Note: the PDK is modified. The flow below ran on IHP SG13G2 with a modified .lib file, in which the cells' delays, pin capacitances and power were randomly rescaled. The results are therefore not those of the original IHP SG13G2. The other PDK files (.lef, .gds, wire RC) are unchanged.

$ cat src/rtl/switch_pkg.sv
// Shared switch constants and the one-hot destination decode used by the side logic.
package switch_pkg;

    localparam int NPORTS = 4;
    localparam int ADRW   = 2;

    function automatic logic [NPORTS-1:0] onehot4(input logic [ADRW-1:0] idx);
        logic [NPORTS-1:0] v;
        v      = '0;
        v[idx] = 1'b1;
        return v;
    endfunction

endpackage

$ cat src/rtl/side_arbiter_if.sv
// Transmit-port handshakes plus the internal transfer bus toward the opposite side's FIFOs.
interface side_arbiter_if
    import switch_pkg::*;
#(
    parameter int DW = 4
);

    logic [NPORTS-1:0]           validtx;
    logic [NPORTS-1:0][ADRW-1:0] adr_i;
    logic [NPORTS-1:0][DW-1:0]   dat_i;
    logic [NPORTS-1:0]           full_i;
    logic [NPORTS-1:0]           acktx;
    logic [NPORTS-1:0]           int_wen_o;
    logic [DW-1:0]               int_dat_o;
    logic                        gnt_vld_o;
    logic [ADRW-1:0]             gnt_idx_o;

    modport master (
        output validtx, adr_i, dat_i, full_i,
        input  acktx, int_wen_o, int_dat_o, gnt_vld_o, gnt_idx_o
    );

    modport slave (
        input  validtx, adr_i, dat_i, full_i,
        output acktx, int_wen_o, int_dat_o, gnt_vld_o, gnt_idx_o
    );

endinterface

$ cat src/rtl/rr_pick4.sv
// Combinational 4-way round-robin picker: first set request at or after ptr wins.
module rr_pick4
    import switch_pkg::*;
(
    input  logic [NPORTS-1:0] req,
    input  logic [ADRW-1:0]   ptr,
    output logic [NPORTS-1:0] gnt,
    output logic [ADRW-1:0]   idx,
    output logic              any
);

    logic [NPORTS-1:0] rot;
    logic [ADRW-1:0]   off;

    // rot[k] is the request k positions after ptr; the 2-bit index wraps mod 4
    generate
        for (genvar gi = 0; gi < NPORTS; gi++) begin : g_rot
            assign rot[gi] = req[ptr + ADRW'(gi)];
        end
    endgenerate

    always_comb begin
        off = '0;
        any = 1'b0;
        for (int k = NPORTS - 1; k >= 0; k--) begin
            if (rot[k]) begin
                off = ADRW'(k);
                any = 1'b1;
            end
        end
    end

    assign idx = ptr + off;
    assign gnt = any ? onehot4(idx) : '0;

endmodule

$ cat src/rtl/side_arbiter.sv
// Round-robin arbiter sharing one internal transfer bus among four transmit ports.
module side_arbiter
    import switch_pkg::*;
#(
    parameter int DW = 4
) (
    input  logic          clk_i,
    input  logic          rst_i,
    side_arbiter_if.slave bus
);

    logic [NPORTS-1:0] elig;
    logic [NPORTS-1:0] pick_gnt;
    logic [ADRW-1:0]   pick_idx;
    logic              pick_any;

    logic [ADRW-1:0]   ptr_reg, ptr_next;
    logic [NPORTS-1:0] wen_reg, wen_next;
    logic [NPORTS-1:0] ack_reg, ack_next;
    logic [DW-1:0]     dat_reg, dat_next;
    logic              vld_reg, vld_next;
    logic [ADRW-1:0]   idx_reg, idx_next;

    // The registered write enable and ack double as dst_mask and ack_mask: they
    // block the same destination and the same port for the cycle after a grant.
    generate
        for (genvar gi = 0; gi < NPORTS; gi++) begin : g_elig
            assign elig[gi] = bus.validtx[gi]
                            & ~bus.full_i[bus.adr_i[gi]]
                            & ~ack_reg[gi]
                            & ~wen_reg[bus.adr_i[gi]];
        end
    endgenerate

    rr_pick4 u_pick (
        .req (elig),
        .ptr (ptr_reg),
        .gnt (pick_gnt),
        .idx (pick_idx),
        .any (pick_any)
    );

    always_comb begin
        ptr_next = ptr_reg;
        wen_next = '0;
        ack_next = '0;
        dat_next = '0;
        vld_next = 1'b0;
        idx_next = '0;
        if (pick_any) begin
            ptr_next = pick_idx + ADRW'(1);
            wen_next = onehot4(bus.adr_i[pick_idx]);
            ack_next = pick_gnt;
            dat_next = bus.dat_i[pick_idx];
            vld_next = 1'b1;
            idx_next = pick_idx;
        end
    end

    always_ff @(posedge clk_i) begin
        if (rst_i) begin
            ptr_reg <= '0;
            wen_reg <= '0;
            ack_reg <= '0;
            dat_reg <= '0;
            vld_reg <= 1'b0;
            idx_reg <= '0;
        end else begin
            ptr_reg <= ptr_next;
            wen_reg <= wen_next;
            ack_reg <= ack_next;
            dat_reg <= dat_next;
            vld_reg <= vld_next;
            idx_reg <= idx_next;
        end
    end

    assign bus.int_wen_o = wen_reg;
    assign bus.acktx     = ack_reg;
    assign bus.int_dat_o = dat_reg;
    assign bus.gnt_vld_o = vld_reg;
    assign bus.gnt_idx_o = idx_reg;

endmodule
$ cat src/flat_wrapper.sv
// flat-port wrapper written by rule: the top's interface ports become plain ports
module side_arbiter_flat import switch_pkg::*;
#(
    parameter int DW = 4
)
  (clk_i, rst_i, bus_validtx, bus_adr_i, bus_dat_i, bus_full_i, bus_acktx, bus_int_wen_o, bus_int_dat_o, bus_gnt_vld_o, bus_gnt_idx_o);
  side_arbiter_if #(.DW(DW)) bus_i ();
  input  logic clk_i;
  input  logic rst_i;
  input wire logic [$bits(bus_i.validtx)-1:0] bus_validtx;
  input wire logic [$bits(bus_i.adr_i)-1:0] bus_adr_i;
  input wire logic [$bits(bus_i.dat_i)-1:0] bus_dat_i;
  input wire logic [$bits(bus_i.full_i)-1:0] bus_full_i;
  output wire logic [$bits(bus_i.acktx)-1:0] bus_acktx;
  output wire logic [$bits(bus_i.int_wen_o)-1:0] bus_int_wen_o;
  output wire logic [$bits(bus_i.int_dat_o)-1:0] bus_int_dat_o;
  output wire logic [$bits(bus_i.gnt_vld_o)-1:0] bus_gnt_vld_o;
  output wire logic [$bits(bus_i.gnt_idx_o)-1:0] bus_gnt_idx_o;
  assign bus_i.validtx = bus_validtx;
  assign bus_i.adr_i = bus_adr_i;
  assign bus_i.dat_i = bus_dat_i;
  assign bus_i.full_i = bus_full_i;
  assign bus_acktx = bus_i.acktx;
  assign bus_int_wen_o = bus_i.int_wen_o;
  assign bus_int_dat_o = bus_i.int_dat_o;
  assign bus_gnt_vld_o = bus_i.gnt_vld_o;
  assign bus_gnt_idx_o = bus_i.gnt_idx_o;
  side_arbiter #(.DW(DW)) u_core (.clk_i(clk_i), .rst_i(rst_i), .bus(bus_i));
endmodule
$ cat config.mk
export PLATFORM = ihp-sg13g2
export DESIGN_NAME = side_arbiter_flat
export DESIGN_NICKNAME = d
export VERILOG_FILES = /design/src/rtl/switch_pkg.sv /design/src/rtl/side_arbiter_if.sv /design/src/rtl/rr_pick4.sv /design/src/rtl/side_arbiter.sv /design/src/flat_wrapper.sv
export SDC_FILE = /design/constraint.sdc
export NUM_CORES = 1
export LEC_CHECK = 0
export ABC_CLOCK_PERIOD_IN_PS = 3850
export BUFFER_PORTS_ARGS = -buffer_cell sg13g2_buf_2
export CORE_UTILIZATION = 35
export DETAILED_ROUTE_END_ITERATION = 8
export GPL_TIMING_DRIVEN = 0
export HOLD_SLACK_MARGIN = 0.03
export LIB_FILES = /design/modified/sg13g2_stdcell_typ_1p20V_25C.lib
export PLACE_DENSITY_LB_ADDON = 0.12
export SLEW_MARGIN = 20
export SYNTH_ARGS = -nofsm -noshare
export SYNTH_HDL_FRONTEND = slang
export SYNTH_SLANG_ARGS = --single-unit
$ cat constraint.sdc
create_clock -name clk_i -period 3.85 [get_ports clk_i]
set_input_delay 0.1925 -clock clk_i [delete_from_list [all_inputs] [get_ports clk_i]]
set_output_delay 0.1925 -clock clk_i [all_outputs]
set_load 0.03 [all_outputs]
$ cat ihp-sg13g2_excerpts/config.mk
# Some lines of ihp-sg13g2/config.mk
# A value set with ?= is a default, which the design's own settings replace.
export DONT_USE_CELLS += \
sg13g2_lgcp_1 \
sg13g2_sighold \
sg13g2_slgcp_1 \
sg13g2_dfrbp_2
export IO_PLACER_V ?= Metal2
export IO_PLACER_H ?= Metal3
export CORE_MARGIN ?= 17.5
export PLACE_DENSITY ?= 0.65
export MIN_ROUTING_LAYER    ?= Metal2
export MAX_ROUTING_LAYER    ?= Metal5
$ cat ihp-sg13g2_excerpts/tech.lef
# Some lines of ihp-sg13g2/lef/sg13g2_tech.lef
LAYER Metal1
  TYPE ROUTING ;
  DIRECTION HORIZONTAL ;
  PITCH 0.42 ;
  WIDTH 0.16 ;
END Metal1
LAYER Metal2
  TYPE ROUTING ;
  DIRECTION VERTICAL ;
  PITCH 0.48 ;
  WIDTH 0.20 ;
END Metal2
LAYER Metal3
  TYPE ROUTING ;
  DIRECTION HORIZONTAL ;
  PITCH 0.42 ;
  WIDTH 0.20 ;
END Metal3
LAYER Metal4
  TYPE ROUTING ;
  DIRECTION VERTICAL ;
  PITCH 0.48 ;
  WIDTH 0.20 ;
END Metal4
LAYER Metal5
  TYPE ROUTING ;
  DIRECTION HORIZONTAL ;
  PITCH 0.42 ;
  WIDTH 0.20 ;
END Metal5
# Some lines of ihp-sg13g2/lef/sg13g2_stdcell.lef
SITE CoreSite
  CLASS CORE ;
  SIZE 0.48 BY 3.78 ;
END CoreSite
$ cat ihp-sg13g2_excerpts/setRC.tcl
# Some lines of ihp-sg13g2/setRC.tcl
# kohm/um and pF/um, for estimates until the routed wires are extracted.
set_layer_rc -layer Metal2 -resistance 2.53519E-03 -capacitance 1.69121E-04
set_layer_rc -layer Metal3 -resistance 1.54329E-03 -capacitance 1.82832E-04
set_layer_rc -layer Metal4 -resistance 6.31424E-04 -capacitance 1.66454E-04
set_layer_rc -layer Metal5 -resistance 6.84051E-04 -capacitance 8.57431E-05
set_wire_rc -signal -resistance 2.07259E-03 -capacitance 1.73072E-04
set_wire_rc -clock -resistance 2.48603E-03 -capacitance 1.44812E-04
$ cat ihp-sg13g2_excerpts/modified/cells.lib
/* modified .lib (not the original values) */
/* Excerpt of the modified library that the flow read. Cells: for some kinds of gate, the type with
   the most instances after synthesis of the first run. Some cells of the worst setup path after
   layout of the first run are included. Some of that path's arcs have their delay table, with only
   the index points near the path's slews and loads. Of an arc's conditions, only those that set its
   delay on the path are kept. The other tables are samples, cut to their first index points.
   Everything else is left out. */
/* /design/modified/sg13g2_stdcell_typ_1p20V_25C.lib (modified) */
library (sg13g2_stdcell_typ_1p20V_25C) {
  delay_model : table_lookup;
  capacitive_load_unit (1,pf);
  leakage_power_unit : "1pW";
  time_unit : "1ns";
  voltage_unit : "1V";
  nom_voltage : 1.2;
  power_lut_template (POWER_7x7ds1) {
    variable_1 : input_transition_time;
    variable_2 : total_output_net_capacitance;
  }
  lu_table_template (TIMING_DELAY_7x7ds1) {
    variable_1 : input_net_transition;
    variable_2 : total_output_net_capacitance;
  }
  power_lut_template (passive_POWER_7x1ds1) {
    variable_1 : input_transition_time;
  }
  cell (sg13g2_a21o_1) {
    area : 12.7008;
    pin (X) {
      direction : "output";
      function : "((A1*A2)+B1)";
      timing () {
        related_pin : "B1";
        timing_sense : positive_unate;
        timing_type : combinational;
        when : "(A1 * !A2)";
        cell_fall (TIMING_DELAY_7x7ds1) {
          index_1 ("0.0186, 0.0966");
          index_2 ("0.001, 0.0234");
          values ( \
            "0.103661, 0.177966", \
            "0.140932, 0.215665" \
          );
        }
      }
    }
    pin (A1) {
      direction : "input";
      capacitance : 0.00233712;
    }
    pin (A2) {
      direction : "input";
      capacitance : 0.00241431;
    }
    pin (B1) {
      direction : "input";
      capacitance : 0.0022632;
    }
  }
  cell (sg13g2_a221oi_1) {
    area : 14.5152;
    cell_leakage_power : 142.07;
    pin (Y) {
      direction : "output";
      function : "!((A1*A2)+(B1*B2)+C1)";
      internal_power () {
        related_pin : "C1";
        rise_power (POWER_7x7ds1) {
          index_1 ("0.0186, 0.0966");
          index_2 ("0.001, 0.0234, 0.039");
          values ( \
            "0.00265585, 0.00287853, 0.00287927", \
            "0.00255374, 0.00270822, 0.00273286" \
          );
        }
      }
    }
    pin (A1) {
      direction : "input";
      capacitance : 0.00255123;
    }
    pin (A2) {
      direction : "input";
      capacitance : 0.00258212;
    }
    pin (B1) {
      direction : "input";
      capacitance : 0.0025151;
    }
    pin (B2) {
      direction : "input";
      capacitance : 0.00259771;
    }
    pin (C1) {
      direction : "input";
      capacitance : 0.00245607;
    }
  }
  cell (sg13g2_and2_1) {
    area : 9.072;
    cell_leakage_power : 227.056;
    pin (X) {
      direction : "output";
      function : "(A*B)";
    }
    pin (A) {
      direction : "input";
      capacitance : 0.00249171;
    }
    pin (B) {
      direction : "input";
      capacitance : 0.0024854;
    }
  }
  cell (sg13g2_and3_1) {
    area : 12.7008;
    pin (X) {
      direction : "output";
      function : "(A*B*C)";
      timing () {
        related_pin : "C";
        timing_sense : positive_unate;
        timing_type : combinational;
        cell_fall (TIMING_DELAY_7x7ds1) {
          index_1 ("0.0186, 0.0966, 0.174");
          index_2 ("0.001, 0.0234, 0.039");
          values ( \
            "0.0801848, 0.148257, 0.189274", \
            "0.124814, 0.19372, 0.234895", \
            "0.15506, 0.22556, 0.26683" \
          );
        }
      }
    }
    pin (A) {
      direction : "input";
      capacitance : 0.00248501;
    }
    pin (B) {
      direction : "input";
      capacitance : 0.00246412;
    }
    pin (C) {
      direction : "input";
      capacitance : 0.00247203;
    }
  }
  cell (sg13g2_buf_2) {
    area : 9.072;
    cell_leakage_power : 225.116;
    pin (X) {
      direction : "output";
      function : "A";
      timing () {
        related_pin : "A";
        timing_sense : positive_unate;
        timing_type : combinational;
        cell_rise (TIMING_DELAY_7x7ds1) {
          index_1 ("0.0186, 0.0966, 0.174");
          index_2 ("0.001, 0.0468");
          values ( \
            "0.0532649, 0.119892", \
            "0.088833, 0.156487", \
            "0.111846, 0.180908" \
          );
        }
      }
    }
    pin (A) {
      direction : "input";
      capacitance : 0.00261926;
    }
  }
  cell (sg13g2_dfrbpq_1) {
    area : 48.9888;
    cell_leakage_power : 546.252;
    pin (Q) {
      direction : "output";
      function : "IQ";
      timing () {
        related_pin : "CLK";
        timing_sense : non_unate;
        timing_type : rising_edge;
        cell_fall (TIMING_DELAY_7x7ds1) {
          index_1 ("0.0186, 0.0966");
          index_2 ("0.001, 0.0234");
          values ( \
            "0.171256, 0.232121", \
            "0.213002, 0.274007" \
          );
        }
      }
    }
    pin (CLK) {
      direction : "input";
      capacitance : 0.00299125;
      internal_power () {
        rise_power (passive_POWER_7x1ds1) {
          index_1 ("0.0186, 0.0966, 0.174");
          values ( \
            "0.00916884, 0.00884821, 0.00887013" \
          );
        }
      }
    }
    pin (D) {
      direction : "input";
      capacitance : 0.00153319;
    }
    pin (RESET_B) {
      direction : "input";
      capacitance : 0.00549359;
    }
    ff (IQ,IQN) {
      clear : "RESET_B'";
      clocked_on : "CLK";
      next_state : "D";
    }
  }
  cell (sg13g2_inv_1) {
    area : 5.4432;
    cell_leakage_power : 110.256;
    pin (Y) {
      direction : "output";
      function : "!(A)";
      timing () {
        related_pin : "A";
        timing_sense : negative_unate;
        timing_type : combinational;
        cell_rise (TIMING_DELAY_7x7ds1) {
          index_1 ("0.0186, 0.0966");
          index_2 ("0.001, 0.0234");
          values ( \
            "0.0215929, 0.0891417", \
            "0.0418251, 0.133748" \
          );
        }
      }
    }
    pin (A) {
      direction : "input";
      capacitance : 0.00206456;
    }
  }
  cell (sg13g2_mux2_1) {
    area : 18.144;
    cell_leakage_power : 209.388;
    pin (X) {
      direction : "output";
      function : "(!S*A0)+(S*A1)";
      timing () {
        related_pin : "S";
        timing_sense : negative_unate;
        timing_type : combinational;
        when : "(A0 * !A1)";
        cell_fall (TIMING_DELAY_7x7ds1) {
          index_1 ("0.174, 0.3294, 0.6408, 1.263");
          index_2 ("0.001, 0.0234");
          values ( \
            "0.18167, 0.243604", \
            "0.210355, 0.272377", \
            "0.252312, 0.314357", \
            "0.310424, 0.373143" \
          );
        }
      }
      internal_power () {
        related_pin : "S";
        rise_power (POWER_7x7ds1) {
          index_1 ("0.0186, 0.0966, 0.174");
          index_2 ("0.001, 0.0234");
          values ( \
            "0.00608144, 0.00633644", \
            "0.00602024, 0.00626231", \
            "0.00599933, 0.00619397" \
          );
        }
      }
    }
    pin (A0) {
      direction : "input";
      capacitance : 0.00297519;
    }
    pin (A1) {
      direction : "input";
      capacitance : 0.00308653;
    }
    pin (S) {
      direction : "input";
      capacitance : 0.00540383;
    }
  }
  cell (sg13g2_nand3_1) {
    area : 9.072;
    cell_leakage_power : 80.21;
    pin (Y) {
      direction : "output";
      function : "!(A*B*C)";
      timing () {
        related_pin : "A";
        timing_sense : negative_unate;
        timing_type : combinational;
        cell_rise (TIMING_DELAY_7x7ds1) {
          index_1 ("0.0186, 0.0966");
          index_2 ("0.001, 0.0234");
          values ( \
            "0.0235691, 0.0822362", \
            "0.0453507, 0.121779" \
          );
        }
      }
    }
    pin (A) {
      direction : "input";
      capacitance : 0.00308135;
    }
    pin (B) {
      direction : "input";
      capacitance : 0.00322015;
    }
    pin (C) {
      direction : "input";
      capacitance : 0.00318771;
    }
  }
  cell (sg13g2_nor2_1) {
    area : 7.2576;
    cell_leakage_power : 140.141;
    pin (Y) {
      direction : "output";
      function : "!(A+B)";
    }
    pin (A) {
      direction : "input";
      capacitance : 0.00310149;
    }
    pin (B) {
      direction : "input";
      capacitance : 0.00297744;
    }
  }
  cell (sg13g2_nor4_2) {
    area : 21.7728;
    pin (Y) {
      direction : "output";
      function : "!(A+B+C+D)";
      timing () {
        related_pin : "C";
        timing_sense : negative_unate;
        timing_type : combinational;
        cell_rise (TIMING_DELAY_7x7ds1) {
          index_1 ("0.0186, 0.0966");
          index_2 ("0.001, 0.0468");
          values ( \
            "0.137234, 0.549759", \
            "0.172747, 0.588944" \
          );
        }
      }
    }
    pin (A) {
      direction : "input";
      capacitance : 0.00587406;
    }
    pin (B) {
      direction : "input";
      capacitance : 0.0058315;
    }
    pin (C) {
      direction : "input";
      capacitance : 0.0057855;
    }
    pin (D) {
      direction : "input";
      capacitance : 0.00564465;
    }
  }
  cell (sg13g2_o21ai_1) {
    area : 9.072;
    cell_leakage_power : 182.362;
    pin (Y) {
      direction : "output";
      function : "!((A1+A2)*B1)";
      timing () {
        related_pin : "A1";
        timing_sense : negative_unate;
        timing_type : combinational;
        cell_rise (TIMING_DELAY_7x7ds1) {
          index_1 ("0.0186, 0.0966");
          index_2 ("0.001, 0.0234");
          values ( \
            "0.111625, 0.373457", \
            "0.159232, 0.427573" \
          );
        }
      }
    }
    pin (A1) {
      direction : "input";
      capacitance : 0.00279839;
    }
    pin (A2) {
      direction : "input";
      capacitance : 0.0027727;
    }
    pin (B1) {
      direction : "input";
      capacitance : 0.00266399;
    }
  }
  cell (sg13g2_or2_1) {
    area : 9.072;
    cell_leakage_power : 160.853;
    pin (X) {
      direction : "output";
      function : "(A+B)";
      timing () {
        related_pin : "B";
        timing_sense : positive_unate;
        timing_type : combinational;
        cell_fall (TIMING_DELAY_7x7ds1) {
          index_1 ("0.0186, 0.0966, 0.174");
          index_2 ("0.001, 0.0234, 0.039");
          values ( \
            "0.1058, 0.185478, 0.229581", \
            "0.145112, 0.225854, 0.270356", \
            "0.172993, 0.255599, 0.300388" \
          );
        }
      }
    }
    pin (A) {
      direction : "input";
      capacitance : 0.00254281;
    }
    pin (B) {
      direction : "input";
      capacitance : 0.00236603;
    }
  }
  cell (sg13g2_tiehi) {
    area : 7.2576;
    cell_leakage_power : 45.8722;
    pin (L_HI) {
      direction : "output";
      function : "1";
    }
  }
}
The following results are with the modified .lib, not the original.
# ---- The excerpt's cells in the synthesized netlist of the first run
# cell_type count total_area_um2
set synth_cells_by_type {}
lappend synth_cells_by_type {dfrbpq_1 17 832.8}
lappend synth_cells_by_type {nor2_1 14 101.6}
lappend synth_cells_by_type {a221oi_1 12 174.2}
lappend synth_cells_by_type {and2_1 8 72.6}
lappend synth_cells_by_type {mux2_1 7 127.0}
lappend synth_cells_by_type {a21o_1 6 76.2}
lappend synth_cells_by_type {nand3_1 6 54.4}
lappend synth_cells_by_type {o21ai_1 6 54.4}
lappend synth_cells_by_type {inv_1 6 32.7}
lappend synth_cells_by_type {and3_1 5 63.5}
lappend synth_cells_by_type {buf_2 3 27.2}
lappend synth_cells_by_type {or2_1 3 27.2}
lappend synth_cells_by_type {nor4_2 1 21.8}
lappend synth_cells_by_type {tiehi 1 7.3}
lappend synth_cells_by_type {{other types (17)} 58 624.0}
lappend synth_cells_by_type {total 153 2296.8}

# ---- Cell delays on the worst setup path of the routed design of the first run
# With extracted wires. A load is pins plus wire; the timer also models wire resistance, so a delay can differ from the table's value at that load.
dict set report layout_path_start {
  path_kind {flip-flop to flip-flop}
  launch_clk_at_ns 0.1735
}
# cell_type pins edge_in_out input_wire_delay_ns input_slew_ns fanout output_load_pF cell_delay_ns out_arrival_ns
set layout_path_arcs {}
lappend layout_path_arcs {dfrbpq_1 {CLK -> Q} {rise -> fall} 0.0000 0.0373 3 0.0117 0.2104 0.3839}
lappend layout_path_arcs {or2_1 {B -> X} {fall -> fall} 0.0002 0.0493 2 0.0103 0.1544 0.5385}
lappend layout_path_arcs {a221oi_1 {A1 -> Y} {fall -> rise} 0.0001 0.0592 4 0.0190 0.3259 0.8645}
lappend layout_path_arcs {a22oi_1 {B2 -> Y} {rise -> fall} 0.0004 0.3368 5 0.0200 0.2746 1.1396}
lappend layout_path_arcs {and2_1 {B -> X} {fall -> fall} 0.0002 0.2301 2 0.0112 0.1861 1.3258}
lappend layout_path_arcs {nor4_2 {C -> Y} {fall -> rise} 0.0001 0.0566 6 0.0425 0.5294 1.8554}
lappend layout_path_arcs {mux2_1 {S -> X} {rise -> fall} 0.0013 0.6056 1 0.0049 0.2585 2.1151}
lappend layout_path_arcs {and3_1 {C -> X} {fall -> fall} 0.0001 0.0428 1 0.0072 0.1128 2.2280}
lappend layout_path_arcs {a21o_1 {B1 -> X} {fall -> fall} 0.0001 0.0413 1 0.0032 0.1219 2.3499}
dict set report layout_path_end {
  arrival_time_ns 2.3499
  required_ns 3.8971
  slack_ns 1.5472
}

The following results are with the modified .lib, not the original.
==> run metrics, run 1 <==
setup bufs post-CTS 0; Synth cell types 31; DIE HEIGHT 116.0 µm; CTS tree built; Yosys warning count 1; area of the mapped netlist about 2300 µm²; syn avg cell area approximately 15 µm²; Rel. slew slack between 70% and 80%; Final min period roughly 2.3 ns; area leader, netlist dfrbpq_1; Setup Skew between 0.0015 and 0.002 ns; via density per instance approximately 5.9; Reg clk slew, reported paths around 0.040 ns; Initial Util a little over a third; Tot GR Track Use under 10%; TritonRoute pass-1 iters 4; clk root buf buf_4; status complete, no violations; worst endpoint required time 3.90 ns; post-cts sizing count 0; worst-path fanout max 6; CTS H-tree lvls 2; worst-margin pin slew just over 0.6 ns; Starting DRT DRC Count 77; Setup-failing EPs final 0; Pwr Density 206.6 nW/µm²; Hold Path Class input port to flop; CP peak stage delay 0.53 ns; storage element area between 800 and 900 µm²; clock sinks 17; Final HPWL DP between 4000 and 5000 µm; Clock Tree Buf Depth 2; Max rail drop VDD between 2 and 2.5 mV; row cnt 21; R2R Path Start u_core.bus.int_wen_o[0]$_SDFF_PP0_; Remaining DRCs 0; Core Footprint 6401 µm²; number of global-route vias before repair between 1000 and 1500; Tap Count 0; final wirelength roughly 5800 µm; post-synth top area share between 30% and 40%; Final Hold Viols 0; pins over their fanout limit 0; worst slack at placement ~1.5 ns; most frequent cell after synthesis dfrbpq_1; Max-Cap Viols 0; Worst setup EP type flop; hold buffers post-CTS 0; Die X 116.0 µm; Vias around 1300; Max Clk Rate around 0.43 GHz; share of layout cells above drive strength 1 about 30%; initial antenna violation count 0; DRT antenna net count 0; Final period util between 50 and 60%; io pins 49; Metal2 WL 3254 µm; Slew Viols, Final 0; Clk Latency, worst-skew pair 0.17 ns; setup TNS 0 ns; n_diodes 0; Fill cells ~410; data arrival time of the critical path ~2.4 ns; gpl congestion 0.5470; number of synthesized register bits 17; sequential fraction of the synthesis area a little over a third; Gate Count Post-Synth about 150; final worst setup slack about 1.5 ns; synthesis-to-finish area growth 29.94%; Critical path origin u_core.bus.int_wen_o[0]$_SDFF_PP0_; ys flop type dfrbpq_1; largest net degree at the start of global routing 9; routed length per instance ~25 µm; Metal4 wire len ~120 µm; first-pass GRT wire length around 9000 µm; Synth top cells by count 17 x dfrbpq_1, 14 x nor2_1, 12 x a221oi_1; cells taking the most area after synthesis dfrbpq_1 36%, a221oi_1 7.6%, mux2_1 5.5%, nor2_1 4.4%, nor3_1 3.6%; Leak between 150 and 200 nW; WL Metal3 about 2400 µm; die area about 13000 µm²; Slowest cell on crit path nor4_2; nets 263; CP Cell Sequence or2_1, a221oi_1, a22oi_1, and2_1, nor4_2, mux2_1, and3_1, a21o_1; Crit Path Category flop to flop; crit start category flop; GRT overflow 0; Hold Crit Start rst_i; multi-input combinational cell area roughly 1400 µm²; Port Buffers 48; cts bufs inserted 5; RSZ-0062 raised after global routing no
-- routing by layer --
metal   global-route usage, %  share of wire, %  up-vias
Metal5                      0              0.21        -
Metal4                      0               2.1        2
Metal3                  8.825                41       29
Metal2                  16.58                56      595
Metal1                      -                 -      721
-- power breakdown --
group	switching [mW]	total [mW]	internal, mW
registers	0.0136	0.254	0.240
logic	0.154	0.253	0.0992
clock network	0.0440	0.110	0.0656
total	0.212	0.617	0.405
-- worst paths after layout --
check                                                     endpoint  slack, ns  cells past startpoint
worst min register to register      u_core.ptr_reg[0]$_SDFFE_PP0P_       0.41                      2
worst max register to register  u_core.bus.int_dat_o[1]$_SDFF_PP0_       1.55                      8
worst max-delay path            u_core.bus.int_dat_o[1]$_SDFF_PP0_       1.55                      8
worst min-delay path                u_core.ptr_reg[0]$_SDFFE_PP0P_       0.16                      2
-- worst max-delay path, delay by kind of cell (launching register included) --
family	cells	cell delay, ns
and+or+nand+nor	4	0.98
AOI/OAI and AO/OA	3	0.72
muxes	1	0.26
DFF	1	0.21
-- cell type report --
class	instances	area share [%]
multi-input combinational	122	45.84
tie	17	4.134
sequential	17	27.90
buffer	4	1.155
inverter	9	1.824
clock buffer	8	3.343
timing repair buffer	53	15.81
-- metrics by stage --
| step | cells | hold slack [ns] | util, % | instance area [µm²] | power (mW) |
|---|---|---|---|---|---|
| after floorplan | 169 | 0.2526 | - | 2413 | 0.4227 |
| after global placement | 217 | 0.3360 | 44.50 | 2849 | 0.4986 |
| after detailed placement | 222 | 0.3403 | 45.07 | 2885 | 0.5090 |
| after CTS | 230 | 0.1506 | 46.63 | 2985 | 0.6209 |
| after global routing | 230 | 0.1428 | 46.63 | 2985 | 0.6604 |
| final | 230 | 0.1567 | 46.63 | 2985 | 0.6165 |
-- kinds of logic (layout without fill, tap and decap cells) --
| group | count (synthesis) | in the layout | synth area share [%] |
|---|---|---|---|
| buffers and inverters | 13 | 74 | 3.871 |
| and+or+nand+nor | 75 | 75 | 31.05 |
| AOI/OAI and AO/OA | 37 | 37 | 18.79 |
| other | 1 | 17 | 0.3160 |
| DFF | 17 | 17 | 36.26 |
| muxes | 10 | 10 | 9.716 |
-- layout by cell type (no fill, tap or decap), types with 7 or more instances in the layout --
master,n
mux2_1,7
tiehi,17
nor2b_1,8
nor3_1,9
and2_1,8
a221oi_1,12
buf_2,54
nor2_1,14
dfrbpq_1,17
a21oi_1,8
Note: power is estimated with default switching activity, not from simulation.
==> inputs of run 2 (changes only) <==
ABC_CLOCK_PERIOD_IN_PS = 1900   (was 3850)
clock period = 1.9 ns   (was 3.85 ns; I/O delays follow)
The following results are with the modified .lib, not the original.
==> run metrics, run 2 (synthesis results as in run 1) <==
Max-Cap Viols 0 (unchanged); cts bufs inserted 5 (unchanged); Clock Tree Buf Depth 2 (unchanged); final wirelength 6325 µm (+9.6%); Max rail drop VDD 2.768 mV (+14%); data arrival time of the critical path 2.04 ns (-0.31 ns); failing checks negative setup slack; hold path depth 2 (unchanged); clock sinks 17 (unchanged); n_diodes 0 (unchanged); synthesis-to-finish area growth 49.05%; final worst setup slack -0.1250 ns (-1.672 ns); largest net degree at the start of global routing 9 (unchanged); Pwr Density 409.7 nW/µm² (+98%); number of global-route vias before repair 1538 (+9.7%); Crit Path Category flop to flop; Core Footprint 6401 µm² (unchanged); utilization after layout 53.49% (+6.9 points); placed cells 222 (unchanged); Setup Skew 0.005294 ns (+0.003754 ns); CP Cell Sequence or2_1, buf_1, a22oi_1, a22oi_1, buf_2, buf_1, and2_2, nor3_2, a221oi_1, or4_1, nor3_2; DRT antenna net count 0 (unchanged); Tot GR Track Use 6.513% (+0.42 points); clk root buf buf_4; Max Clk Rate 0.4938 GHz (+14%); share of layout cells above drive strength 1 39.47% (+9.9 points); via density per instance 5.756 (-1.7%); routed length per instance 23.78 µm (-5.2%); io pins 49 (unchanged); RSZ-0062 raised after global routing yes; row cnt 21 (unchanged); Port Buffers 48 (unchanged); Remaining DRCs 0 (unchanged); Worst setup EP type flop; first-pass GRT wire length 9806 µm (+6.9%); Final min period 2.025 ns (-0.2779 ns); Reg clk slew, reported paths 0.04 ns (about the same); CP peak stage delay 0.34 ns (-0.19 ns); worst-margin pin slew 0.2659 ns (-0.3397 ns); Rel. slew slack 89.40% (+14 points); Final Hold Viols 0 (unchanged); Clk Latency, worst-skew pair 0.18 ns (about the same); Metal2 Usage GRT 17.98% (+1.4 points); Metal4 Usage GRT 0% (unchanged); Initial Util 35.88% (unchanged); Die X 116.0 µm (unchanged); die area 13460 µm² (unchanged); crit start category flop; worst-path fanout max 4 (-2); Metal3 GRT Util 9.243% (+0.42 points); pins over their fanout limit 0 (unchanged); most common cell after layout, fill and taps aside buf_2; nets 299 (+14%); Final HPWL DP 4664 µm (-3.4%); gpl congestion 0.5576 (+1.9%); status finished, violations left; initial antenna violation count 0 (unchanged); Starting DRT DRC Count 97 (+26%); commonest non-fill, non-tap cells in the layout 65 x buf_2, 28 x buf_1, 17 x tiehi; CTS tree built; CTS H-tree lvls 2 (unchanged); Slew Viols, Final 0 (unchanged); Tap Count 0 (unchanged); Setup-failing EPs final 7 (+7); Hold Path Class input port to flop; TritonRoute pass-1 iters 4 (unchanged); Fill cells 393 (-4.8%); Final Instance Count excl. Fillers 266 (+16%); Vias 1531 (+14%); Power Total 1.403 mW (+130%); GRT busiest layer Metal2; worst endpoint required time 1.92 ns (-1.98 ns); GRT overflow 0 (unchanged); FF-to-FF path depth 11 (+3); setup TNS -0.4340 ns (-0.4340 ns); Final period util 106.6% (+47 points); Slowest cell on crit path or4_1; DIE HEIGHT 116.0 µm (unchanged); Leak 178.0 nW (-7.5%)
-- run 2: cell types whose count changed in the layout (fill, tap and decap cells not counted), moves of 6 or more --
cell,previous run,this run
nor3_2,0,6
nor3_1,9,3
buf_1,6,28
buf_2,54,65
-- run 2: through the flow --
step                cell area (µm²)  setup slack, ns  hold WS (ns)
floorplan                      2417        -0.008009        0.1551
global placement               2852          -0.2729        0.2356
detailed placement             2889          -0.2977        0.2373
CTS                            3309         -0.03563       0.04598
global route                   3424          -0.2311       0.03458
finish                         3424          -0.1250       0.04577
-- run 2: power by group --
| part | switching (mW) | internal (mW) |
|---|---|---|
| registers | 0.0296 | 0.488 |
| clock network | 0.0922 | 0.133 |
| logic | 0.366 | 0.294 |
-- run 2: worst max-delay path: cells and delay by family (launching register included) --
family	cells	cell delay, ns
flops	1	0.22
buf+inv	3	0.26
simple gates	5	0.90
compound gates	3	0.49
-- run 2: repair_timing --
item                                    in CTS  in global routing
pin swaps                                   19                 13
gates resized for setup                     22                  6
cloned                                       0                  0
endpoints found under the setup margin      11                  9
setup buffers                               27                 11
hold buffers                                 0                  0
-- run 2: final timing paths --
kind / from / end / slack, ns
setup reg to reg: u_core.bus.int_wen_o[1]$_SDFF_PP0_ / u_core.bus.int_wen_o[2]$_SDFF_PP0_ / -0.12
setup / recovery: u_core.bus.int_wen_o[1]$_SDFF_PP0_ / u_core.bus.int_wen_o[2]$_SDFF_PP0_ / -0.12
hold reg to reg: u_core.ptr_reg[0]$_SDFFE_PP0P_ / u_core.ptr_reg[0]$_SDFFE_PP0P_ / 0.41
hold / removal: rst_i / u_core.ptr_reg[0]$_SDFFE_PP0P_ / 0.05
-- run 2: layout make-up --
type                            instances  area (µm²)  share of cell area (%)
Buffer                                  4       34.47                   1.007
Clock buffer                            8       99.79                   2.915
Inverter                                9       54.43                   1.590
Multi-Input combinational cell        122        1481                   43.24
Sequential cell                        17       838.3                   24.48
Tie cell                               17       123.4                   3.604
Timing Repair Buffer                   89       792.9                   23.16
-- run 2: per-layer routing --
layer,wire length (µm),vias to the layer above,part of all wire (%)
Metal5,0,-,0
Metal4,246,0,3.9
Metal3,2606,52,41
Metal2,3472,683,55
Metal1,-,796,-
